==> config.mk <==
export PLATFORM = ihp-sg13g2
export DESIGN_NAME = popcount_residual_act_flat
export DESIGN_NICKNAME = d
export VERILOG_FILES = /design/src/rtl/popcount_residual_act_if.sv /design/src/rtl/popcount_residual_act.sv /design/src/flat_wrapper.sv
export SDC_FILE = /design/constraint.sdc
export NUM_CORES = 1
export LEC_CHECK = 0
export BUFFER_PORTS_ARGS = -buffer_cell sg13g2_buf_1
export CORE_ASPECT_RATIO = 0.9
export CORE_UTILIZATION = 40
export CTS_CLUSTER_SIZE = 6
export DETAILED_ROUTE_END_ITERATION = 8
export GPL_TIMING_DRIVEN = 0
export PLACE_DENSITY = 0.69
export SETUP_SLACK_MARGIN = 0.15
export SLEW_MARGIN = 20
export SYNTH_ARGS = -nofsm -noshare
export SYNTH_HDL_FRONTEND = slang
export SYNTH_SLANG_ARGS = --single-unit
export TNS_END_PERCENT = 1
==> constraint.sdc <==
create_clock -name clk -period 2.66 [get_ports clk]
set_input_delay 0.532 -clock clk [delete_from_list [all_inputs] [get_ports clk]]
set_output_delay 0.532 -clock clk [all_outputs]
set_load 0.005 [all_outputs]
==> src/rtl/popcount_residual_act_if.sv <==
// Handshake bundle between the popcount stage, the residual
// activation block and the next layer's input buffer.
interface popcount_residual_act_if #(
  parameter int popcount_width = 16,
  parameter int acc_width      = 24,
  parameter int act_levels     = 2,
  parameter int gamma_width    = 16
);
  logic                                 in_valid;
  logic                                 in_ready;
  logic signed [popcount_width-1:0]     in_data;
  logic signed [acc_width-1:0]          threshold;
  logic [act_levels*gamma_width-1:0]    act_gamma;
  logic                                 out_valid;
  logic                                 out_ready;
  logic [act_levels-1:0]                out_bits;
  logic signed [acc_width-1:0]          out_acc;
  logic                                 busy;

  modport master (
    output in_valid, in_data, threshold, act_gamma, out_ready,
    input  in_ready, out_valid, out_bits, out_acc, busy
  );

  modport slave (
    input  in_valid, in_data, threshold, act_gamma, out_ready,
    output in_ready, out_valid, out_bits, out_acc, busy
  );
endinterface

==> src/rtl/popcount_residual_act.sv <==
// Accumulates popcount beats into a neuron, subtracts the threshold
// and emits multi-level residual binarized activation bits.
module popcount_residual_act #(
  parameter int popcount_width = 16,
  parameter int acc_width      = 24,
  parameter int syn_fold       = 4,
  parameter int act_levels     = 2,
  parameter int gamma_width    = 16
) (
  input  logic clk,
  input  logic rst,
  popcount_residual_act_if.slave bus
);
  localparam int PW = popcount_width;
  localparam int AW = acc_width;
  localparam int GW = gamma_width;
  localparam int AL = act_levels;
  localparam int CW = (syn_fold > 1) ? $clog2(syn_fold) : 1;
  localparam int LW = (AL > 1) ? $clog2(AL) : 1;
  localparam int MW = (AW > GW) ? AW : GW;
  // Headroom so gamma steps never wrap the residual.
  localparam int RW = MW + LW + 2;

  typedef enum logic [1:0] {
    S_ACCUM, S_SUB, S_BIN, S_OUT
  } state_t;

  state_t                r_state;
  state_t                w_next;
  logic [CW-1:0]         r_cnt;
  logic [LW-1:0]         r_lvl;
  logic signed [AW-1:0]  r_acc;
  logic signed [AW-1:0]  r_thr;
  logic [AL*GW-1:0]      r_gam;
  logic signed [RW-1:0]  r_res;
  logic [AL-1:0]         r_bits;

  logic                  w_in_rdy;
  logic                  w_in_hs;
  logic                  w_last_beat;
  logic                  w_last_lvl;
  logic signed [AW-1:0]  w_base;
  logic signed [AW:0]    w_sum;
  logic signed [AW-1:0]  w_sat;
  logic signed [RW-1:0]  w_diff;
  logic [GW-1:0]         w_g;
  logic signed [RW-1:0]  w_gam;
  logic signed [RW-1:0]  w_res_nxt;

  assign w_in_rdy    = (r_state == S_ACCUM) && !rst;
  assign w_in_hs     = bus.in_valid && w_in_rdy;
  assign w_last_beat = (r_cnt == CW'(syn_fold - 1));
  assign w_last_lvl  = (r_lvl == LW'(AL - 1));

  assign w_base = (r_cnt == '0) ? '0 : r_acc;
  assign w_sum  = {w_base[AW-1], w_base}
                + {{(AW+1-PW){bus.in_data[PW-1]}}, bus.in_data};

  always_comb begin
    w_sat = w_sum[AW-1:0];
    if (w_sum[AW] != w_sum[AW-1]) begin
      w_sat = w_sum[AW] ? {1'b1, {(AW-1){1'b0}}}
                        : {1'b0, {(AW-1){1'b1}}};
    end
  end

  assign w_diff = {{(RW-AW){r_acc[AW-1]}}, r_acc}
                - {{(RW-AW){r_thr[AW-1]}}, r_thr};
  assign w_g    = r_gam[r_lvl*GW +: GW];
  assign w_gam  = {{(RW-GW){w_g[GW-1]}}, w_g};
  assign w_res_nxt = r_res[RW-1] ? (r_res + w_gam)
                                 : (r_res - w_gam);

  always_ff @(posedge clk) begin
    if (rst) r_state <= S_ACCUM;
    else     r_state <= w_next;
  end

  always_comb begin
    w_next = r_state;
    unique case (r_state)
      S_ACCUM: if (w_in_hs && w_last_beat) w_next = S_SUB;
      S_SUB:   w_next = S_BIN;
      S_BIN:   if (w_last_lvl) w_next = S_OUT;
      S_OUT:   if (bus.out_ready) w_next = S_ACCUM;
      default: w_next = S_ACCUM;
    endcase
  end

  always_ff @(posedge clk) begin
    if (rst) begin
      r_cnt  <= '0;
      r_lvl  <= '0;
      r_acc  <= '0;
      r_thr  <= '0;
      r_gam  <= '0;
      r_res  <= '0;
      r_bits <= '0;
    end else begin
      unique case (r_state)
        S_ACCUM: begin
          if (w_in_hs) begin
            r_acc <= w_sat;
            r_cnt <= w_last_beat ? '0 : r_cnt + 1'b1;
            if (r_cnt == '0) begin
              r_thr <= bus.threshold;
              r_gam <= bus.act_gamma;
            end
          end
        end
        S_SUB: begin
          r_res <= w_diff;
          r_lvl <= '0;
        end
        S_BIN: begin
          r_bits[r_lvl] <= ~r_res[RW-1];
          r_res         <= w_res_nxt;
          r_lvl         <= w_last_lvl ? '0 : r_lvl + 1'b1;
        end
        default: ;
      endcase
    end
  end

  assign bus.in_ready  = w_in_rdy;
  assign bus.out_valid = (r_state == S_OUT) && !rst;
  assign bus.out_bits  = rst ? '0 : r_bits;
  assign bus.out_acc   = rst ? '0 : r_acc;
  assign bus.busy      = !rst
    && !((r_state == S_ACCUM) && (r_cnt == '0));
endmodule

==> src/flat_wrapper.sv <==
// flat-port wrapper written by rule: the top's interface ports become plain ports
module popcount_residual_act_flat 
#(
  parameter int popcount_width = 16,
  parameter int acc_width      = 24,
  parameter int syn_fold       = 4,
  parameter int act_levels     = 2,
  parameter int gamma_width    = 16
)
  (clk, rst, bus_in_valid, bus_in_data, bus_threshold, bus_act_gamma, bus_out_ready, bus_in_ready, bus_out_valid, bus_out_bits, bus_out_acc, bus_busy);
  popcount_residual_act_if #(.popcount_width(popcount_width), .acc_width(acc_width), .act_levels(act_levels), .gamma_width(gamma_width)) bus_i ();
  input  logic clk;
  input  logic rst;
  input wire logic [$bits(bus_i.in_valid)-1:0] bus_in_valid;
  input wire logic [$bits(bus_i.in_data)-1:0] bus_in_data;
  input wire logic [$bits(bus_i.threshold)-1:0] bus_threshold;
  input wire logic [$bits(bus_i.act_gamma)-1:0] bus_act_gamma;
  input wire logic [$bits(bus_i.out_ready)-1:0] bus_out_ready;
  output wire logic [$bits(bus_i.in_ready)-1:0] bus_in_ready;
  output wire logic [$bits(bus_i.out_valid)-1:0] bus_out_valid;
  output wire logic [$bits(bus_i.out_bits)-1:0] bus_out_bits;
  output wire logic [$bits(bus_i.out_acc)-1:0] bus_out_acc;
  output wire logic [$bits(bus_i.busy)-1:0] bus_busy;
  assign bus_i.in_valid = bus_in_valid;
  assign bus_i.in_data = bus_in_data;
  assign bus_i.threshold = bus_threshold;
  assign bus_i.act_gamma = bus_act_gamma;
  assign bus_i.out_ready = bus_out_ready;
  assign bus_in_ready = bus_i.in_ready;
  assign bus_out_valid = bus_i.out_valid;
  assign bus_out_bits = bus_i.out_bits;
  assign bus_out_acc = bus_i.out_acc;
  assign bus_busy = bus_i.busy;
  popcount_residual_act #(.popcount_width(popcount_width), .acc_width(acc_width), .syn_fold(syn_fold), .act_levels(act_levels), .gamma_width(gamma_width)) u_core (.clk(clk), .rst(rst), .bus(bus_i));
endmodule
==> ihp-sg13g2_excerpts/config.mk <==
# From ihp-sg13g2/config.mk (excerpt)
# The design's config.mk overrides what is set with ?=.
export DONT_USE_CELLS += \
sg13g2_lgcp_1 \
sg13g2_sighold \
sg13g2_slgcp_1 \
sg13g2_dfrbp_2
export IO_PLACER_V ?= Metal2
export IO_PLACER_H ?= Metal3
export CORE_MARGIN ?= 17.5
export PLACE_DENSITY ?= 0.65
export MIN_ROUTING_LAYER    ?= Metal2
export MAX_ROUTING_LAYER    ?= Metal5
==> ihp-sg13g2_excerpts/tech.lef <==
# From ihp-sg13g2/lef/sg13g2_tech.lef (excerpt)
LAYER Metal2
  TYPE ROUTING ;
  DIRECTION VERTICAL ;
  PITCH 0.48 ;
  WIDTH 0.20 ;
END Metal2
LAYER Metal3
  TYPE ROUTING ;
  DIRECTION HORIZONTAL ;
  PITCH 0.42 ;
  WIDTH 0.20 ;
END Metal3
LAYER Metal4
  TYPE ROUTING ;
  DIRECTION VERTICAL ;
  PITCH 0.48 ;
  WIDTH 0.20 ;
END Metal4
LAYER Metal5
  TYPE ROUTING ;
  DIRECTION HORIZONTAL ;
  PITCH 0.42 ;
  WIDTH 0.20 ;
END Metal5
# From ihp-sg13g2/lef/sg13g2_stdcell.lef (excerpt)
SITE CoreSite
  CLASS CORE ;
  SIZE 0.48 BY 3.78 ;
END CoreSite
==> ihp-sg13g2_excerpts/setRC.tcl <==
# From ihp-sg13g2/setRC.tcl (excerpt)
# kohm/um and pF/um, for estimates until the routed wires are extracted.
set_layer_rc -layer Metal2 -resistance 2.53519E-03 -capacitance 1.69121E-04
set_layer_rc -layer Metal3 -resistance 1.54329E-03 -capacitance 1.82832E-04
set_layer_rc -layer Metal4 -resistance 6.31424E-04 -capacitance 1.66454E-04
set_layer_rc -layer Metal5 -resistance 6.84051E-04 -capacitance 8.57431E-05
set_wire_rc -signal -resistance 2.07259E-03 -capacitance 1.73072E-04
set_wire_rc -clock -resistance 2.48603E-03 -capacitance 1.44812E-04
==> ihp-sg13g2_excerpts/cells.lib <==
/* Excerpt of the cell library that the flow read, with its values unchanged. Cells: for some kinds
   of gate, the type with the most instances after synthesis of run 1. It also covers part of the
   worst setup path after synthesis of run 1. Delay tables are given for some arcs of that path, cut
   to the rows and columns near its slews and loads. Of an arc's conditions, only those that set its
   delay on the path are kept. The other tables are samples, cut to their first index points. Other
   cells, attributes and tables are omitted. */
/* ihp-sg13g2/lib/sg13g2_stdcell_typ_1p20V_25C.lib */
library (sg13g2_stdcell_typ_1p20V_25C) {
  delay_model : table_lookup;
  capacitive_load_unit (1,pf);
  leakage_power_unit : "1pW";
  time_unit : "1ns";
  voltage_unit : "1V";
  nom_temperature : 25;
  nom_voltage : 1.2;
  operating_conditions (sg13g2_stdcell_typ_1p20V_25C) {
    process : 1;
    temperature : 25;
    voltage : 1.2;
  }
  power_lut_template (POWER_7x7ds1) {
    variable_1 : input_transition_time;
    variable_2 : total_output_net_capacitance;
  }
  lu_table_template (TIMING_DELAY_7x7ds1) {
    variable_1 : input_net_transition;
    variable_2 : total_output_net_capacitance;
  }
  power_lut_template (passive_POWER_7x1ds1) {
    variable_1 : input_transition_time;
  }
  cell (sg13g2_a21oi_1) {
    area : 9.072;
    cell_leakage_power : 114.477;
    pin (Y) {
      direction : "output";
      function : "!((A1*A2)+B1)";
      max_capacitance : 0.3;
    }
    pin (A1) {
      direction : "input";
      capacitance : 0.00301392;
      rise_capacitance : 0.00298592;
      fall_capacitance : 0.00304192;
    }
    pin (A2) {
      direction : "input";
      capacitance : 0.00304949;
      rise_capacitance : 0.00309582;
      fall_capacitance : 0.00300316;
    }
    pin (B1) {
      direction : "input";
      capacitance : 0.00287829;
      rise_capacitance : 0.0029488;
      fall_capacitance : 0.00280779;
    }
  }
  cell (sg13g2_a221oi_1) {
    area : 14.5152;
    pin (Y) {
      direction : "output";
      function : "!((A1*A2)+(B1*B2)+C1)";
      max_capacitance : 0.3;
      timing () {
        related_pin : "B2";
        timing_sense : negative_unate;
        timing_type : combinational;
        when : "(A1 * !A2 * B1 * !C1)";
        cell_fall (TIMING_DELAY_7x7ds1) {
          index_1 ("0.0186, 0.0966, 0.174, 0.3294");
          index_2 ("0.001, 0.0234");
          values ( \
            "0.0498867, 0.144557", \
            "0.0800068, 0.18212", \
            "0.100425, 0.214726", \
            "0.129374, 0.268733" \
          );
        }
      }
    }
    pin (A1) {
      direction : "input";
      capacitance : 0.00296655;
      rise_capacitance : 0.00294125;
      fall_capacitance : 0.00299185;
    }
    pin (A2) {
      direction : "input";
      capacitance : 0.00300247;
      rise_capacitance : 0.00305076;
      fall_capacitance : 0.00295419;
    }
    pin (B1) {
      direction : "input";
      capacitance : 0.00292453;
      rise_capacitance : 0.00291621;
      fall_capacitance : 0.00293285;
    }
    pin (B2) {
      direction : "input";
      capacitance : 0.00302059;
      rise_capacitance : 0.00308525;
      fall_capacitance : 0.00295594;
    }
    pin (C1) {
      direction : "input";
      capacitance : 0.0028559;
      rise_capacitance : 0.00293337;
      fall_capacitance : 0.00277843;
    }
  }
  cell (sg13g2_and2_1) {
    area : 9.072;
    pin (X) {
      direction : "output";
      function : "(A*B)";
      max_capacitance : 0.3;
      timing () {
        related_pin : "B";
        timing_sense : positive_unate;
        timing_type : combinational;
        cell_rise (TIMING_DELAY_7x7ds1) {
          index_1 ("0.0186, 0.0966");
          index_2 ("0.001, 0.0234");
          values ( \
            "0.0708644, 0.139707", \
            "0.101782, 0.171414" \
          );
        }
      }
    }
    pin (A) {
      direction : "input";
      capacitance : 0.00254256;
      rise_capacitance : 0.00254437;
      fall_capacitance : 0.00254074;
    }
    pin (B) {
      direction : "input";
      capacitance : 0.00253612;
      rise_capacitance : 0.0025895;
      fall_capacitance : 0.00248274;
    }
  }
  cell (sg13g2_buf_2) {
    area : 9.072;
    pin (X) {
      direction : "output";
      function : "A";
      max_capacitance : 0.6;
      timing () {
        related_pin : "A";
        timing_sense : positive_unate;
        timing_type : combinational;
        cell_rise (TIMING_DELAY_7x7ds1) {
          index_1 ("0.0186, 0.0966");
          index_2 ("0.001, 0.0468");
          values ( \
            "0.0560683, 0.126202", \
            "0.0935084, 0.164723" \
          );
        }
      }
    }
    pin (A) {
      direction : "input";
      capacitance : 0.00261926;
      rise_capacitance : 0.002663;
      fall_capacitance : 0.00257552;
    }
  }
  cell (sg13g2_dfrbpq_1) {
    area : 48.9888;
    cell_leakage_power : 510.516;
    pin (Q) {
      direction : "output";
      function : "IQ";
      max_capacitance : 0.3;
    }
    pin (CLK) {
      direction : "input";
      capacitance : 0.00276968;
      rise_capacitance : 0.00296935;
      fall_capacitance : 0.00253673;
      internal_power () {
        rise_power (passive_POWER_7x1ds1) {
          index_1 ("0.0186, 0.0966");
          values ( \
            "0.0110468, 0.0106605" \
          );
        }
      }
    }
    pin (D) {
      direction : "input";
      capacitance : 0.00141962;
      rise_capacitance : 0.00140953;
      fall_capacitance : 0.00142972;
    }
    pin (RESET_B) {
      direction : "input";
      capacitance : 0.00508666;
      rise_capacitance : 0.00509659;
      fall_capacitance : 0.00507838;
    }
    ff (IQ,IQN) {
      clear : "RESET_B'";
      clocked_on : "CLK";
      next_state : "D";
    }
  }
  cell (sg13g2_nand2_1) {
    area : 7.2576;
    cell_leakage_power : 81.2456;
    pin (Y) {
      direction : "output";
      function : "!(A*B)";
      max_capacitance : 0.3;
      internal_power () {
        related_pin : "B";
        rise_power (POWER_7x7ds1) {
          index_1 ("0.0186, 0.0966, 0.174");
          index_2 ("0.001, 0.0234");
          values ( \
            "0.00191815, 0.00206323", \
            "0.00176814, 0.00192937", \
            "0.00188254, 0.00186873" \
          );
        }
      }
    }
    pin (A) {
      direction : "input";
      capacitance : 0.00288593;
      rise_capacitance : 0.00292764;
      fall_capacitance : 0.00284422;
    }
    pin (B) {
      direction : "input";
      capacitance : 0.00297812;
      rise_capacitance : 0.00309603;
      fall_capacitance : 0.0028602;
    }
  }
  cell (sg13g2_nand4_1) {
    area : 10.8864;
    pin (Y) {
      direction : "output";
      function : "!(A*B*C*D)";
      max_capacitance : 0.3;
      timing () {
        related_pin : "C";
        timing_sense : negative_unate;
        timing_type : combinational;
        cell_rise (TIMING_DELAY_7x7ds1) {
          index_1 ("0.0186, 0.0966");
          index_2 ("0.001, 0.0234, 0.039");
          values ( \
            "0.0334166, 0.0978735, 0.141451", \
            "0.06469, 0.141592, 0.186053" \
          );
        }
      }
    }
    pin (A) {
      direction : "input";
      capacitance : 0.00287103;
      rise_capacitance : 0.00290247;
      fall_capacitance : 0.00283958;
    }
    pin (B) {
      direction : "input";
      capacitance : 0.00301034;
      rise_capacitance : 0.00310698;
      fall_capacitance : 0.00291369;
    }
    pin (C) {
      direction : "input";
      capacitance : 0.00302907;
      rise_capacitance : 0.00313842;
      fall_capacitance : 0.00291972;
    }
    pin (D) {
      direction : "input";
      capacitance : 0.00299934;
      rise_capacitance : 0.00312127;
      fall_capacitance : 0.00287742;
    }
  }
  cell (sg13g2_nor2_1) {
    area : 7.2576;
    cell_leakage_power : 82.9235;
    pin (Y) {
      direction : "output";
      function : "!(A+B)";
      max_capacitance : 0.3;
    }
    pin (A) {
      direction : "input";
      capacitance : 0.00304068;
      rise_capacitance : 0.00301218;
      fall_capacitance : 0.00306918;
    }
    pin (B) {
      direction : "input";
      capacitance : 0.00291906;
      rise_capacitance : 0.00299277;
      fall_capacitance : 0.00284534;
    }
  }
  cell (sg13g2_nor4_2) {
    area : 21.7728;
    pin (Y) {
      direction : "output";
      function : "!(A+B+C+D)";
      max_capacitance : 0.6;
      timing () {
        related_pin : "A";
        timing_sense : negative_unate;
        timing_type : combinational;
        cell_rise (TIMING_DELAY_7x7ds1) {
          index_1 ("0.0186, 0.0966, 0.174");
          index_2 ("0.001, 0.0468, 0.078");
          values ( \
            "0.111204, 0.386114, 0.570494", \
            "0.13666, 0.41212, 0.597162", \
            "0.153314, 0.431654, 0.616906" \
          );
        }
      }
    }
    pin (A) {
      direction : "input";
      capacitance : 0.00575888;
      rise_capacitance : 0.00569235;
      fall_capacitance : 0.0058254;
    }
    pin (B) {
      direction : "input";
      capacitance : 0.00571716;
      rise_capacitance : 0.00569981;
      fall_capacitance : 0.0057345;
    }
    pin (C) {
      direction : "input";
      capacitance : 0.00567206;
      rise_capacitance : 0.00570015;
      fall_capacitance : 0.00564397;
    }
    pin (D) {
      direction : "input";
      capacitance : 0.00553397;
      rise_capacitance : 0.00571868;
      fall_capacitance : 0.00534926;
    }
  }
  cell (sg13g2_o21ai_1) {
    area : 9.072;
    cell_leakage_power : 126.64;
    pin (Y) {
      direction : "output";
      function : "!((A1+A2)*B1)";
      max_capacitance : 0.3;
    }
    pin (A1) {
      direction : "input";
      capacitance : 0.00337155;
      rise_capacitance : 0.00346418;
      fall_capacitance : 0.00327892;
    }
    pin (A2) {
      direction : "input";
      capacitance : 0.0033406;
      rise_capacitance : 0.00352754;
      fall_capacitance : 0.00315366;
    }
    pin (B1) {
      direction : "input";
      capacitance : 0.00320963;
      rise_capacitance : 0.00329962;
      fall_capacitance : 0.00311964;
    }
  }
}
* Word-level counts from Yosys, hierarchy flattened
Cells that the tools add are included.
Word-level totals: RAM bits 0, ROM bits 0, bits in registers 114, output and inout port bits 29, bits in latches 0, word-level logic and storage cells 58, input port bits 76, memories 0
Cells by class: reductions and logical operators 15, shift-type cells 1, mux-type cells 17, equality and inequality tests 8, add/subtract/negate cells 6, bitwise logic cells 1, multipliers 0, div/mod/pow operators 0, magnitude comparators 2
Operators with widths (number):
- 24-bit 2-to-1 mux | 4
- 27-bit one-hot mux with 2 select lines | 1
- 32-bit by 6-bit variable part select with 16-bit output | 1
- 27-bit by 16-bit adder with 27-bit output | 1
- 27-bit 2-to-1 mux | 1
- 27-bit by 16-bit subtractor with 27-bit output | 1
- 24-bit by 16-bit adder with 25-bit output | 1
- 24-bit by 24-bit subtractor with 25-bit output | 1
- 2-bit 2-to-1 mux | 5
- 2-bit one-hot mux with 4 select lines | 1
- 1-bit logical AND | 7
- 2-bit == test (second input constant) | 3
- 3-bit AND reduction | 2
- 2-bit logical NOT | 2
- 2-bit inequality test (second input constant) | 2
- 2-bit by 1-bit adder with 2-bit output (second input constant) | 1
- 2-bit bitwise mux | 1
- 2-bit by 1-bit == test with 1-bit output (second input constant) | 1
- 1-bit logical NOT | 2
- 1-bit by 2-bit less-than comparator with 1-bit output (second input constant) | 1
- 1-bit 2-to-1 mux | 2
- 2-bit by 1-bit inequality test with 1-bit output (second input constant) | 1
- 1-bit one-hot mux with 2 select lines | 1
- 2-bit AND reduction | 1
- other kinds (6) | 6

* Depth between registers and ports, before layout
Gate-level depths: netlist of run 1.
depth after elaboration 6, mapped depth 20, mapped depth without buffers 15

* Worst setup path after synthesis of run 1
Ideal clock, no wire load.
path kind in2reg, from input port bus_in_data[3], to register u_core.r_acc[22], data arrival time 2.536 ns, setup slack 0.008 ns, stages 18, required time 2.543 ns, library setup time 0.117 ns, path buffers 3, path through buf_2 nor2_1 or2_1 nor4_1 a221oi_1 a21o_1 buf_4 o21ai_1 a21o_2 a21o_1 a221oi_1 nor4_2 nor2b_2 nand4_1 buf_8 nor2b_2 and2_1 a21o_1
Between the ends: word-level cells in the longest chain between the ends 3, elaborated cells on any way between the ends 4, those cells by class add/sub (1); eq/ne (1); mux (2)
Ends and longest elaborated chain:
- start: declaration | line flat_wrapper.sv:15 | input wire logic [$bits(bus_i.in_data)-1:0] bus_in_data;
- 24-bit by 16-bit adder with 25-bit output (*) | line popcount_residual_act.sv:57 | + {{(AW+1-PW){bus.in_data[PW-1]}}, bus.in_data};
- 24-bit 2-to-1 mux / 1-bit inequality test (equally long branches) | line popcount_residual_act.sv:62, popcount_residual_act.sv:61
- 24-bit 2-to-1 mux (*) | line popcount_residual_act.sv:61 | if (w_sum[AW] != w_sum[AW-1]) begin
- end signal: assignment | line popcount_residual_act.sv:103 | r_acc <= w_sat;
- end: declaration | line popcount_residual_act.sv:32 | logic signed [AW-1:0] r_acc;
Every way passes the cells marked *; elsewhere a longest branch is shown, timed or not. A chain may end at the register's enable or synchronous reset.

* Worst setup path in the final report of run 1
from register u_core.r_cnt[0], to register u_core.r_acc[5]
Between the ends: word-level cells in the longest chain between the ends 5, elaborated cells on any way between the ends 6, those cells by class add/sub (1); eq/ne (1); mux (3); reduce/logical (1)
Ends and longest elaborated chain:
- start: declaration | line popcount_residual_act.sv:30 | logic [CW-1:0] r_cnt;
- start signal: assignment | line popcount_residual_act.sv:104 | r_cnt <= w_last_beat ? '0 : r_cnt + 1'b1;
- 2-bit logical NOT (*) | line popcount_residual_act.sv:55 | assign w_base = (r_cnt == '0) ? '0 : r_acc;
- 24-bit 2-to-1 mux (*) | line popcount_residual_act.sv:55
- 24-bit by 16-bit adder with 25-bit output (*) | line popcount_residual_act.sv:57
- 24-bit 2-to-1 mux / 1-bit inequality test (equally long branches) | line popcount_residual_act.sv:62, popcount_residual_act.sv:61
- 24-bit 2-to-1 mux (*) | line popcount_residual_act.sv:61
Marks and branches as above.

* Cells and area after synthesis of run 1, for the excerpt's cell types
Cells by type:
- nand2_1 | number 216, area of all instances 1567.6 µm²
- a21oi_1 | number 167, area of all instances 1515.0 µm²
- nor2_1 | number 165, area of all instances 1197.5 µm²
- dfrbpq_1 | number 114, area of all instances 5584.7 µm²
- o21ai_1 | number 101, area of all instances 916.3 µm²
- and2_1 | number 21, area of all instances 190.5 µm²
- a221oi_1 | number 18, area of all instances 261.3 µm²
- nand4_1 | number 17, area of all instances 185.1 µm²
- buf_2 | number 9, area of all instances 81.6 µm²
- nor4_2 | number 5, area of all instances 108.9 µm²
- other types (29) | number 579, area of all instances 6228.0 µm²
- total | number 1412, area of all instances 17836.5 µm²

* Slew, load and delay along the worst setup path after synthesis of run 1
Ideal clock, no wire load.
Launch: path kind in2reg, arrival at the input port 0.5320 ns
Arcs:
- buf_2 | timing arc A -> X, edges rise -> rise, input slew 0.0000 ns, fanout 7, output load 0.0241 pF, arc delay 0.0824 ns, arrival at the output 0.6144 ns
- nor2_1 | timing arc B -> Y, edges rise -> fall, input slew 0.0594 ns, fanout 1, output load 0.0022 pF, arc delay 0.0367 ns, arrival at the output 0.6510 ns
- or2_1 | timing arc B -> X, edges fall -> fall, input slew 0.0280 ns, fanout 2, output load 0.0058 pF, arc delay 0.1037 ns, arrival at the output 0.7547 ns
- nor4_1 | timing arc C -> Y, edges fall -> rise, input slew 0.0361 ns, fanout 1, output load 0.0031 pF, arc delay 0.1279 ns, arrival at the output 0.8826 ns
- a221oi_1 | timing arc B2 -> Y, edges rise -> fall, input slew 0.1200 ns, fanout 2, output load 0.0083 pF, arc delay 0.1207 ns, arrival at the output 1.0034 ns
- a21o_1 | timing arc A1 -> X, edges fall -> fall, input slew 0.1071 ns, fanout 1, output load 0.0036 pF, arc delay 0.1320 ns, arrival at the output 1.1353 ns
- buf_4 | timing arc A -> X, edges fall -> fall, input slew 0.0292 ns, fanout 5, output load 0.0174 pF, arc delay 0.0789 ns, arrival at the output 1.2143 ns
- o21ai_1 | timing arc A2 -> Y, edges fall -> rise, input slew 0.0286 ns, fanout 3, output load 0.0088 pF, arc delay 0.1173 ns, arrival at the output 1.3316 ns
- a21o_2 | timing arc A1 -> X, edges rise -> rise, input slew 0.1229 ns, fanout 3, output load 0.0114 pF, arc delay 0.1512 ns, arrival at the output 1.4827 ns
- a21o_1 | timing arc A1 -> X, edges rise -> rise, input slew 0.0438 ns, fanout 3, output load 0.0090 pF, arc delay 0.1175 ns, arrival at the output 1.6002 ns
- a221oi_1 | timing arc A1 -> Y, edges rise -> fall, input slew 0.0523 ns, fanout 1, output load 0.0058 pF, arc delay 0.0890 ns, arrival at the output 1.6892 ns
- nor4_2 | timing arc A -> Y, edges fall -> rise, input slew 0.0953 ns, fanout 6, output load 0.0246 pF, arc delay 0.2782 ns, arrival at the output 1.9675 ns
- nor2b_2 | timing arc A -> Y, edges rise -> fall, input slew 0.2655 ns, fanout 2, output load 0.0079 pF, arc delay 0.0766 ns, arrival at the output 2.0441 ns
- nand4_1 | timing arc C -> Y, edges fall -> rise, input slew 0.0586 ns, fanout 1, output load 0.0087 pF, arc delay 0.0738 ns, arrival at the output 2.1179 ns
- buf_8 | timing arc A -> X, edges rise -> rise, input slew 0.0635 ns, fanout 9, output load 0.0263 pF, arc delay 0.0876 ns, arrival at the output 2.2055 ns
- nor2b_2 | timing arc B_N -> Y, edges rise -> rise, input slew 0.0286 ns, fanout 6, output load 0.0177 pF, arc delay 0.1328 ns, arrival at the output 2.3383 ns
- and2_1 | timing arc B -> X, edges rise -> rise, input slew 0.0943 ns, fanout 1, output load 0.0028 pF, arc delay 0.1066 ns, arrival at the output 2.4449 ns
- a21o_1 | timing arc A2 -> X, edges rise -> rise, input slew 0.0297 ns, fanout 1, output load 0.0014 pF, arc delay 0.0907 ns, arrival at the output 2.5356 ns
End of the path: data arrival time 2.5356 ns, required time 2.5432 ns, setup slack 0.0076 ns

==> flow_summary.yaml, run 1 <==
cts:
  htreeDepth: 5
  cts_max_path_buffers: 3
  cts_sinks: 114
  cts_buffers: 49
  ctsRootBufferMaster: "buf_8"
  clkTransAtPathRegs_ns: 0.03
  tritoncts: "built"
  ctsHoldBuffers: 0
  insertion_delay_ns: 0.37
cells_and_area:
  instances_no_fill: 1855
  fin_nets: 1919
  drive_gt1_share_pct: 10.1
  diodes: 0
  fin_area_um2: 22900
  synthToLayoutAreaGrowth_pct: 28.6
pwr:
  ir_worst_vdd_mv: 5.51
  p_clk_share_pct: 40.8
  p_sw_share_pct: 24.5
  comb_power_share_pct: 20.2
  power.internal_w: 0.00477
  seqPwrFrac_pct: 39.0
  switchingPower_w: 0.00155
  power.density_nw_per_um2: 275
  p_leak_nw: 1420
critical_path:
  crit_fanout: 8
  critPathArrivalTime_ns: 3.34
  end_kind: "flop"
  path_common_cell: "buf_1"
  cpMaxStageDelayCell: "a221oi_1"
  rr_worst_depth: 36
  start_kind: "flop"
  max_stage_delay_ns: 0.23
  rr_startpoint: "u_core.r_cnt[0]"
  startpoint: "u_core.r_cnt[0]"
  path_class: "flop to flop"
  reg2reg_slack_ns: -0.43
  cp.required_ns: 2.91
  crit_end: "u_core.r_acc[5]"
  r2r-end: "u_core.r_acc[5]"
sta:
  layout_min_cycle_time_ns: 3.09
  setup_viol: 24
  rsz0062_at_grt: "true"
  relSlewSlack_pct: 81.3
  tightest_slew_ns: 0.469
  timing.fmax_mhz: 324
  fin_skew_ns: 0.00804
  fin_crit_sh_pct: 116
  finalHoldViolCount: 0
  drv_fanout: 1
  drv_slew: 0
  worst_slack_ns: -0.428
  whs_ns: 0.297
floorplan:
  core_um2: 43700
  dieHeight_um: 235
  placementRows: 52
  die-area_um2: 60600
  initial_utilization_pct: 40.8
  io_pins: 105
  tap_cells: 0
  fp.dieW_um: 258
grt:
  busiest_layer: "Metal2"
  use_metal4_pct: 0.514
  track_usage_pct: 10.6
  antenna_found_initial: 0
  grt_pass1_vias: 11000
  use_metal2_pct: 25.1
  grt_max_degree: 17
  grtUsagemetal3_pct: 17.6
  grt_pass1_wl_um: 75300
  grt-ovfl-total: 0
yosys:
  yosysTopAreaCellShare_pct: 31.3
  synthTopCellsByCount: "nand2_1, a21oi_1, nor2_1"
  syn_inst: 1412
  synth_area_um2: 17800
  yosys_warnings: 1
  synth_area_leaders: "dfrbpq_1, nand2_1, a21oi_1, xnor2_1, nor2_1"
  avgSynthCellArea_um2: 12.6
  synth_area_leader_cell: "dfrbpq_1"
  seq_area_frac_synth_pct: 31.3
  synth-main-ff-cell: "dfrbpq_1"
  synth.most_common_cell: "nand2_1"
  synth_cell_type_count: 39
  ys_ff_latch: 114
detailed_routing:
  drc: 0
  wirelength_um: 49200
  wl_per_cell_um: 26.5
  first_pass_iters: 5
  drt_iter0_drc: 719
  vias: 11100
  antenna_left: 0
  viasPerCell: 5.99
outcome:
  outcome: "finished, violations left"
  violations: "max-fanout violations, negative setup slack"
place:
  place_ws_ns: -0.785
  place_area_um2: 19900
  dp_hpwl_um: 36800
  port_buffers: 98
  place.gp.congestion: 0.501
  dp_cells: 1697
job:
  max-cap-violations: 0
worst_hold_path:
  hp-class: "flop to flop"
-- cell families after synthesis --
group / count (synthesis) / synth area share [%]
DFF: 114 / 31.3
other: 1 / 0.0407
buffers and inverters: 164 / 7.39
muxes: 22 / 2.25
xor gates and xnor gates: 112 / 9.11
AOI/OAI and AO/OA: 342 / 18.9
and+or+nand+nor: 657 / 31.0
-- stage by stage --
stage	TNS (ns)	util, %	total power, W
after floorplan	0	-	0.00328
after global routing	-8.34	52.5	0.00655
after CTS	-1.34	51.9	0.00624
after global placement	-9.67	44.4	0.00351
after detailed placement	-23.31	45.7	0.00357
final	-3.52	52.5	0.00631
-- timing repair --
action / 4_1_cts / 5_1_grt
pin swaps: 50 / 25
cloned: 0 / 0
endpoints found under the hold margin: 0 / 0
setup buffers: 94 / 1
endpoints found under the setup margin: 51 / 50
gates resized for setup: 75 / 51
-- cell type report --
type | instances | area (um^2)
flip-flops and latches | 114 | 5590
clock buffers | 49 | 1500
fillers | 2570 | 20700
clock inverters | 14 | 76.2
inverters | 45 | 247
plain buffers | 119 | 1210
repair buffers | 267 | 2330
tie cells | 114 | 827
multi-input cells | 1133 | 11200
-- cells in the final DEF (no fill, tap or decap), drive strengths merged, types with 11 or more instances in the layout --
master	count
a21o	28
a21oi	172
a221oi	18
a22oi	23
and2	21
and3	11
buf	435
dfrbpq	114
inv	59
mux2	22
nand2	216
nand2b	38
nand3	35
nand4	17
nor2	167
nor2b	52
nor3	45
nor4	22
o21ai	101
or2	18
tiehi	114
xnor2	91
xor2	21
-- worst max-delay path: cells and delay by family (launching register included) --
| family | cells | cell delay (ns) |
|---|---|---|
| xor+xnor | 1 | 0.09 |
| simple gates | 4 | 0.35 |
| flops | 1 | 0.19 |
| buf+inv | 29 | 2.04 |
| compound gates | 2 | 0.31 |
-- routing by layer --
metal	vias up	wire length [um]	share of wire [%]
Metal5	-	81	0.16
Metal4	8	2850	5.8
Metal3	463	22100	45
Metal2	5040	24100	49
Metal1	5608	-	-
-- flip-flops by register name (all words and copies together) (netlist names) --
| signal | cells |
|---|---|
| u_core.r_cnt | 2 |
| u_core.r_gam | 32 |
| u_core.r_acc | 24 |
| u_core.r_res | 27 |
| u_core.r_state | 2 |
| u_core.r_lvl | 1 |
| u_core.r_thr | 24 |
| u_core.r_bits | 2 |
-- worst min-delay path by stage --
stage,from,end,slack [ns],depth (start not counted)
2_1_floorplan,u_core.r_res[14],u_core.r_res[14],0.27,2
3_3_place_gp,u_core.r_res[14],u_core.r_res[14],0.28,2
3_5_place_dp,u_core.r_gam[12],u_core.r_gam[12],0.29,2
4_1_cts,u_core.r_gam[12],u_core.r_gam[12],0.30,2
5_1_grt,bus_threshold[4],u_core.r_thr[4],0.30,3
6_report,u_core.r_gam[12],u_core.r_gam[12],0.30,2
-- power groups by stage --
stage | clock network [W] | logic [W] | registers, W
2_1_floorplan | 0 | 0.000812 | 0.00247
3_3_place_gp | 0 | 0.00103 | 0.00248
3_5_place_dp | 0 | 0.00109 | 0.00248
4_1_cts | 0.00258 | 0.00120 | 0.00246
5_1_grt | 0.00269 | 0.00139 | 0.00247
6_report | 0.00258 | 0.00128 | 0.00246
Power figures use the tool's default switching activity.
==> run 2, diff against run 1 <==
- PLACE_DENSITY: 0.69 -> 0.67
- SETUP_SLACK_MARGIN: 0.15 -> 0.3
- clock period: 2.66 -> 3.7 ns (I/O delays scaled with it)
==> run 2 against run 1 <==
Register-to-register slack improved by 0.92 ns. Die area unchanged. Critical endpoint is now u_core.r_acc[22]. Combinational power fell by 37%. Largest power group unchanged. The flow finishes with violations (max-fanout violations).
==> flow_summary.yaml, run 2 (synthesized netlist as in run 1, its figures left out) <==
cells_and_area:
  fill_cells: 2662
  layout_commonest_cell: "buf_1"
  diodes: 0
  largest_reg_flops: 32
  synthToLayoutAreaGrowth_pct: 21.4
  final_util_pct: 49.6
  fin_area_um2: 21700
  drive_gt1_share_pct: 5.79
  reg.largest.list: "u_core.r_gam: 32 flops, u_core.r_res: 27 flops"
  final_cell_mix: "buf_1, nand2_1, a21oi_1"
  fin_nets: 1844
  top_register: "u_core.r_gam"
floorplan:
  core_um2: 43700
  fp.dieW_um: 258
  dieHeight_um: 235
  die-area_um2: 60600
  initial_utilization_pct: 40.8
  io_pins: 105
  placementRows: 52
  tap_cells: 0
sta:
  finalHoldViolCount: 0
  relSlewSlack_pct: 81.6
  drv_fanout: 1
  tns_ns: 0
  worst_slack_ns: 0.495
  setup_viol: 0
  fin_crit_sh_pct: 86.6
  tightest_slew_ns: 0.460
  timing.fmax_mhz: 312
  drv_slew: 0
  layout_min_cycle_time_ns: 3.20
  fin_skew_ns: 0.0318
  rsz0062_at_grt: "true"
critical_path:
  path_cells: "or2_1, buf_4, buf_1, and3_1, nor3_1, a221oi_1, a21o_1, buf_4, nand2_1, a221oi_1, nor2_2, a221oi_1, nor4_2, buf_2, nor2b_2, nand4_1, buf_8, buf_2, nor2b_2, and2_1, a21o_1"
  crit_fanout: 8
  rr_worst_depth: 21
  path_common_cell: "a221oi_1"
  startpoint: "u_core.r_cnt[0]"
  crit_end: "u_core.r_acc[22]"
  path_class: "flop to flop"
  start_kind: "flop"
  reg2reg_slack_ns: 0.50
  rr_startpoint: "u_core.r_cnt[0]"
  cp.required_ns: 3.97
  cpMaxStageDelayCell: "a221oi_1"
  end_kind: "flop"
  max_stage_delay_ns: 0.28
  critPathArrivalTime_ns: 3.47
  r2r-end: "u_core.r_acc[22]"
pwr:
  ir_worst_vdd_mv: 2.93
  p_sw_share_pct: 23.8
  seqPwrFrac_pct: 40.0
  comb_power_share_pct: 18.3
  power.internal_w: 0.00337
  p_clk_share_pct: 41.7
  p_leak_nw: 1480
  power.density_nw_per_um2: 204
  switchingPower_w: 0.00105
detailed_routing:
  drc: 0
  antenna_left: 0
  wirelength_um: 45900
  wl_per_cell_um: 25.8
  drt_iter0_drc: 658
  vias: 10500
  wl_metal3_um: 21600
  viasPerCell: 5.92
  wl_metal2_um: 21900
  first_pass_iters: 4
  metal4_length_um: 2240
cts:
  cts_max_path_buffers: 3
  htreeDepth: 5
  clkTransAtPathRegs_ns: 0.02
  cts_sinks: 114
  cts_buffers: 49
  ctsRootBufferMaster: "buf_8"
  ctsHoldBuffers: 0
  tritoncts: "built"
  insertion_delay_ns: 0.38
grt:
  grt_max_degree: 17
  grt_pass1_vias: 10500
  grt_pass1_wl_um: 71000
  track_usage_pct: 10.1
  antenna_found_initial: 0
  grt-ovfl-total: 0
place:
  place.gp.congestion: 0.503
  port_buffers: 98
  place_ws_ns: 0.0986
  dp_hpwl_um: 36500
  place_area_um2: 19900
worst_hold_path:
  hp-class: "flop to flop"
outcome:
  violations: "max-fanout violations"
  outcome: "finished, violations left"
job:
  max-cap-violations: 0
run 2: cell types whose count changed in the layout (fill, tap and decap cells not counted), moves of 4 or more:
| cell | change |
|---|---|
| a21oi_1 | +22 |
| buf_16 | -9 |
| a21oi_2 | -22 |
| nor2_2 | -4 |
| nor3_2 | -7 |
| buf_4 | -5 |
| buf_2 | -21 |
| nor2_1 | +4 |
| nor3_1 | +7 |
| buf_1 | -35 |
| buf_8 | -5 |
run 2: how the worst min path moves through the flow:
stage	startpoint	end	slack [ns]	depth (start not counted)
after detailed placement	u_core.r_gam[12]	u_core.r_gam[12]	0.29	2
after global placement	u_core.r_res[14]	u_core.r_res[14]	0.28	2
after global routing	u_core.r_gam[25]	u_core.r_gam[25]	0.32	2
after floorplan	u_core.r_res[14]	u_core.r_res[14]	0.27	2
after CTS	u_core.r_gam[12]	u_core.r_gam[12]	0.30	2
final	u_core.r_gam[31]	u_core.r_gam[31]	0.30	2
run 2: stage by stage:
step | instances | hold slack (ns) | total power (W)
2_1_floorplan | 1525 | 0.273 | 0.00235
3_3_place_gp | 1623 | 0.285 | 0.00253
3_5_place_dp | 1697 | 0.290 | 0.00256
4_1_cts | 1765 | 0.299 | 0.00442
5_1_grt | 1780 | 0.324 | 0.00460
6_report | 1780 | 0.298 | 0.00442
run 2: cell type report:
type                            count  area (um^2)  area share (%)
Tie cell                          114          827            3.82
Clock buffer                       49         1500            6.94
Multi-Input combinational cell   1133        10900            50.5
Clock inverter                     14         76.2           0.352
Timing Repair Buffer              192         1420            6.55
Inverter                           45          247            1.14
Sequential cell                   114         5580            25.8
Buffer                            119         1070            4.94
run 2: worst max-delay path: cells and delay by family (launching register included):
family / cells / cell delay, ns
AO/OA/AOI/OAI: 5 / 0.96
buffers and inverters: 6 / 0.79
flip-flops: 1 / 0.22
AND/OR/NAND/NOR: 10 / 1.12
run 2: power groups by stage:
stage               logic, W  clock network, W  registers (W)
global route        0.000893           0.00194        0.00177
CTS                 0.000790           0.00186        0.00177
floorplan           0.000582                 0        0.00177
detailed placement  0.000783                 0        0.00178
finish              0.000808           0.00184        0.00177
global placement    0.000746                 0        0.00178
run 2: layer usage:
| metal | vias up | global-route usage [%] | part of all wire, % |
|---|---|---|---|
| Metal5 | - | 0.115 | 0.50 |
| Metal4 | 20 | 0.0571 | 4.9 |
| Metal3 | 380 | 17.1 | 47 |
| Metal2 | 4678 | 23.6 | 48 |
| Metal1 | 5453 | - | - |
run 2: repair_timing:
action                                  CTS  global route
resized for setup                         1             7
endpoints found under the setup margin    9            25
setup buffers                             5            15
pin swaps                                 3            10
==> run 3, diff against run 2 <==
- PLACE_DENSITY: 0.67 -> 0.69
- clock period: 3.7 -> 2.9 ns (I/O delays scaled with it)
==> run 3 against run 2 <==
Register-to-register slack worse by 0.66 ns. Critical path depth up 12. Global-route usage up 0.51 points. Sequential cell count unchanged. Die area unchanged. Largest cell class unchanged. Fmax up 4.7%. The flow finishes with violations (max-fanout violations, negative setup slack). Sequential power up 28%. Count of clock-buffer cells in the layout unchanged. Utilization up 2.7 points. Via count up 6.7%. Power up 31%.
==> flow_summary.yaml, run 3 (synthesized netlist as in run 1, its figures left out) <==
job:
  max-cap-violations: 0
cts:
  ctsHoldBuffers: 0
  cts_max_path_buffers: 3
  insertion_delay_ns: 0.37
  cts_buffers: 49
  ctsRootBufferMaster: "buf_8"
  htreeDepth: 5
  tritoncts: "built"
  cts_sinks: 114
  clkTransAtPathRegs_ns: 0.03
cells_and_area:
  synthToLayoutAreaGrowth_pct: 28.1
  reg.largest.list: "u_core.r_gam: 32 flops, u_core.r_res: 27 flops"
  largest_reg_flops: 32
  diodes: 0
  seqCellArea_um2: 5590
  multi_input_area_um2: 11100
  drive_gt1_share_pct: 8.76
  top_register: "u_core.r_gam"
  fill_cells: 2585
  final_cell_mix: "buf_1, nand2_1, nor2_1"
  layout_commonest_cell: "buf_1"
  final_util_pct: 52.3
  fin_nets: 1925
pwr:
  p_sw_share_pct: 24.4
  seqPwrFrac_pct: 39.1
  power.internal_w: 0.00437
  p_leak_nw: 1420
  ir_worst_vdd_mv: 4.83
  p_clk_share_pct: 40.8
  switchingPower_w: 0.00141
  power.density_nw_per_um2: 253
  total_power_w: 0.00578
  comb_power_share_pct: 20.1
grt:
  grt-ovfl-total: 0
  grt_max_degree: 17
  grt_pass1_vias: 11100
  grt_pass1_wl_um: 75000
  antenna_found_initial: 0
  track_usage_pct: 10.6
critical_path:
  path_class: "flop to flop"
  critPathTopFamily: "buffers and inverters"
  path_common_cell: "buf_1"
  cp.required_ns: 3.13
  crit_buf_inv: 27
  rr_startpoint: "u_core.r_lvl"
  cpMaxStageDelayCell: "a221oi_1"
  startpoint: "u_core.r_lvl"
  start_kind: "flop"
  max_stage_delay_ns: 0.20
  end_kind: "flop"
  critPathArrivalTime_ns: 3.29
  r2r-end: "u_core.r_res[3]"
  rr_worst_depth: 33
  reg2reg_slack_ns: -0.16
  crit_fanout: 8
place:
  dp_hpwl_um: 36800
  place.gp.congestion: 0.501
  port_buffers: 98
detailed_routing:
  vias: 11200
  wirelength_um: 49100
  drc: 0
  first_pass_iters: 4
  drt_iter0_drc: 687
  metal4_length_um: 3030
  wl_per_cell_um: 26.4
  wl_metal2_um: 23900
  antenna_left: 0
  viasPerCell: 6.04
  highest_layer: "Metal5"
  wl_metal3_um: 22200
floorplan:
  initial_utilization_pct: 40.8
  dieHeight_um: 235
  tap_cells: 0
  io_pins: 105
  placementRows: 52
  die-area_um2: 60600
  fp.dieW_um: 258
  core_um2: 43700
worst_hold_path:
  hold_end: "u_core.r_gam[12]"
  hp-class: "flop to flop"
  hold_depth: 2
  min_from: "u_core.r_gam[12]"
sta:
  fin_crit_sh_pct: 106
  rsz0062_at_grt: "true"
  finalHoldViolCount: 0
  drv_fanout: 1
  layout_min_cycle_time_ns: 3.06
  worst_slack_ns: -0.160
  setup_viol: 3
  tightest_slew_ns: 0.448
  drv_slew: 0
  timing.fmax_mhz: 327
  relSlewSlack_pct: 82.1
  tns_ns: -0.452
  fin_skew_ns: 0.00784
outcome:
  outcome: "finished, violations left"
  violations: "max-fanout violations, negative setup slack"
## run 3: cell count changes in the layout (fill, tap and decap cells not counted), sizes merged
cell  previous run  this run
buf            360       441
## run 3: area by class of cell
cell class	instances	share of cell area (%)
inverter	45	1.08
clock buffer	49	6.58
tie	114	3.62
buffer	119	5.17
sequential	114	24.5
clock inverter	14	0.334
multi-input combinational	1133	48.6
timing repair buffer	273	10.2
## run 3: through the flow
stage / hold WS, ns / instances / setup slack (ns) / instance area [um^2]
finish: 0.298 / 1861 / -0.160 / 22800
global route: 0.314 / 1861 / -0.363 / 22800
CTS: 0.298 / 1854 / 0.101 / 22500
detailed placement: 0.290 / 1697 / -0.545 / 19900
global placement: 0.285 / 1623 / -0.231 / 19400
floorplan: 0.273 / 1525 / 0.259 / 18700
## run 3: power by group through the flow
| stage | logic [W] | clock network [W] | registers, W |
|---|---|---|---|
| after floorplan | 0.000745 | 0 | 0.00226 |
| after CTS | 0.00109 | 0.00237 | 0.00226 |
| final | 0.00116 | 0.00236 | 0.00226 |
| after detailed placement | 0.00100 | 0 | 0.00227 |
| after global routing | 0.00127 | 0.00246 | 0.00226 |
| after global placement | 0.000949 | 0 | 0.00227 |
## run 3: worst max-delay path by stage
stage | to | slack (ns) | cells after the start
floorplan | u_core.r_acc[22] | 0.26 | 17
global placement | u_core.r_acc[22] | -0.23 | 18
detailed placement | u_core.r_res[17] | -0.54 | 18
CTS | u_core.r_res[17] | 0.10 | 22
global route | u_core.r_res[3] | -0.36 | 33
finish | u_core.r_res[3] | -0.16 | 33
## run 3: timing repair
item	CTS	global route
setup buffers	94	7
pin swaps	32	28
resized for setup	41	59
setup endpoints to repair	51	47
## run 3: worst min-delay path, delay by kind of cell (launching register included)
family / cells / cell delay [ns]
compound gates: 1 / 0.05
simple gates: 1 / 0.04
flops: 1 / 0.18
## run 3: per-layer routing
layer | track usage, % | vias to the layer above
Metal1 | - | 5617
Metal2 | 25.0 | 5125
Metal3 | 17.6 | 482
Metal4 | 0.478 | 10
Metal5 | 0 | -
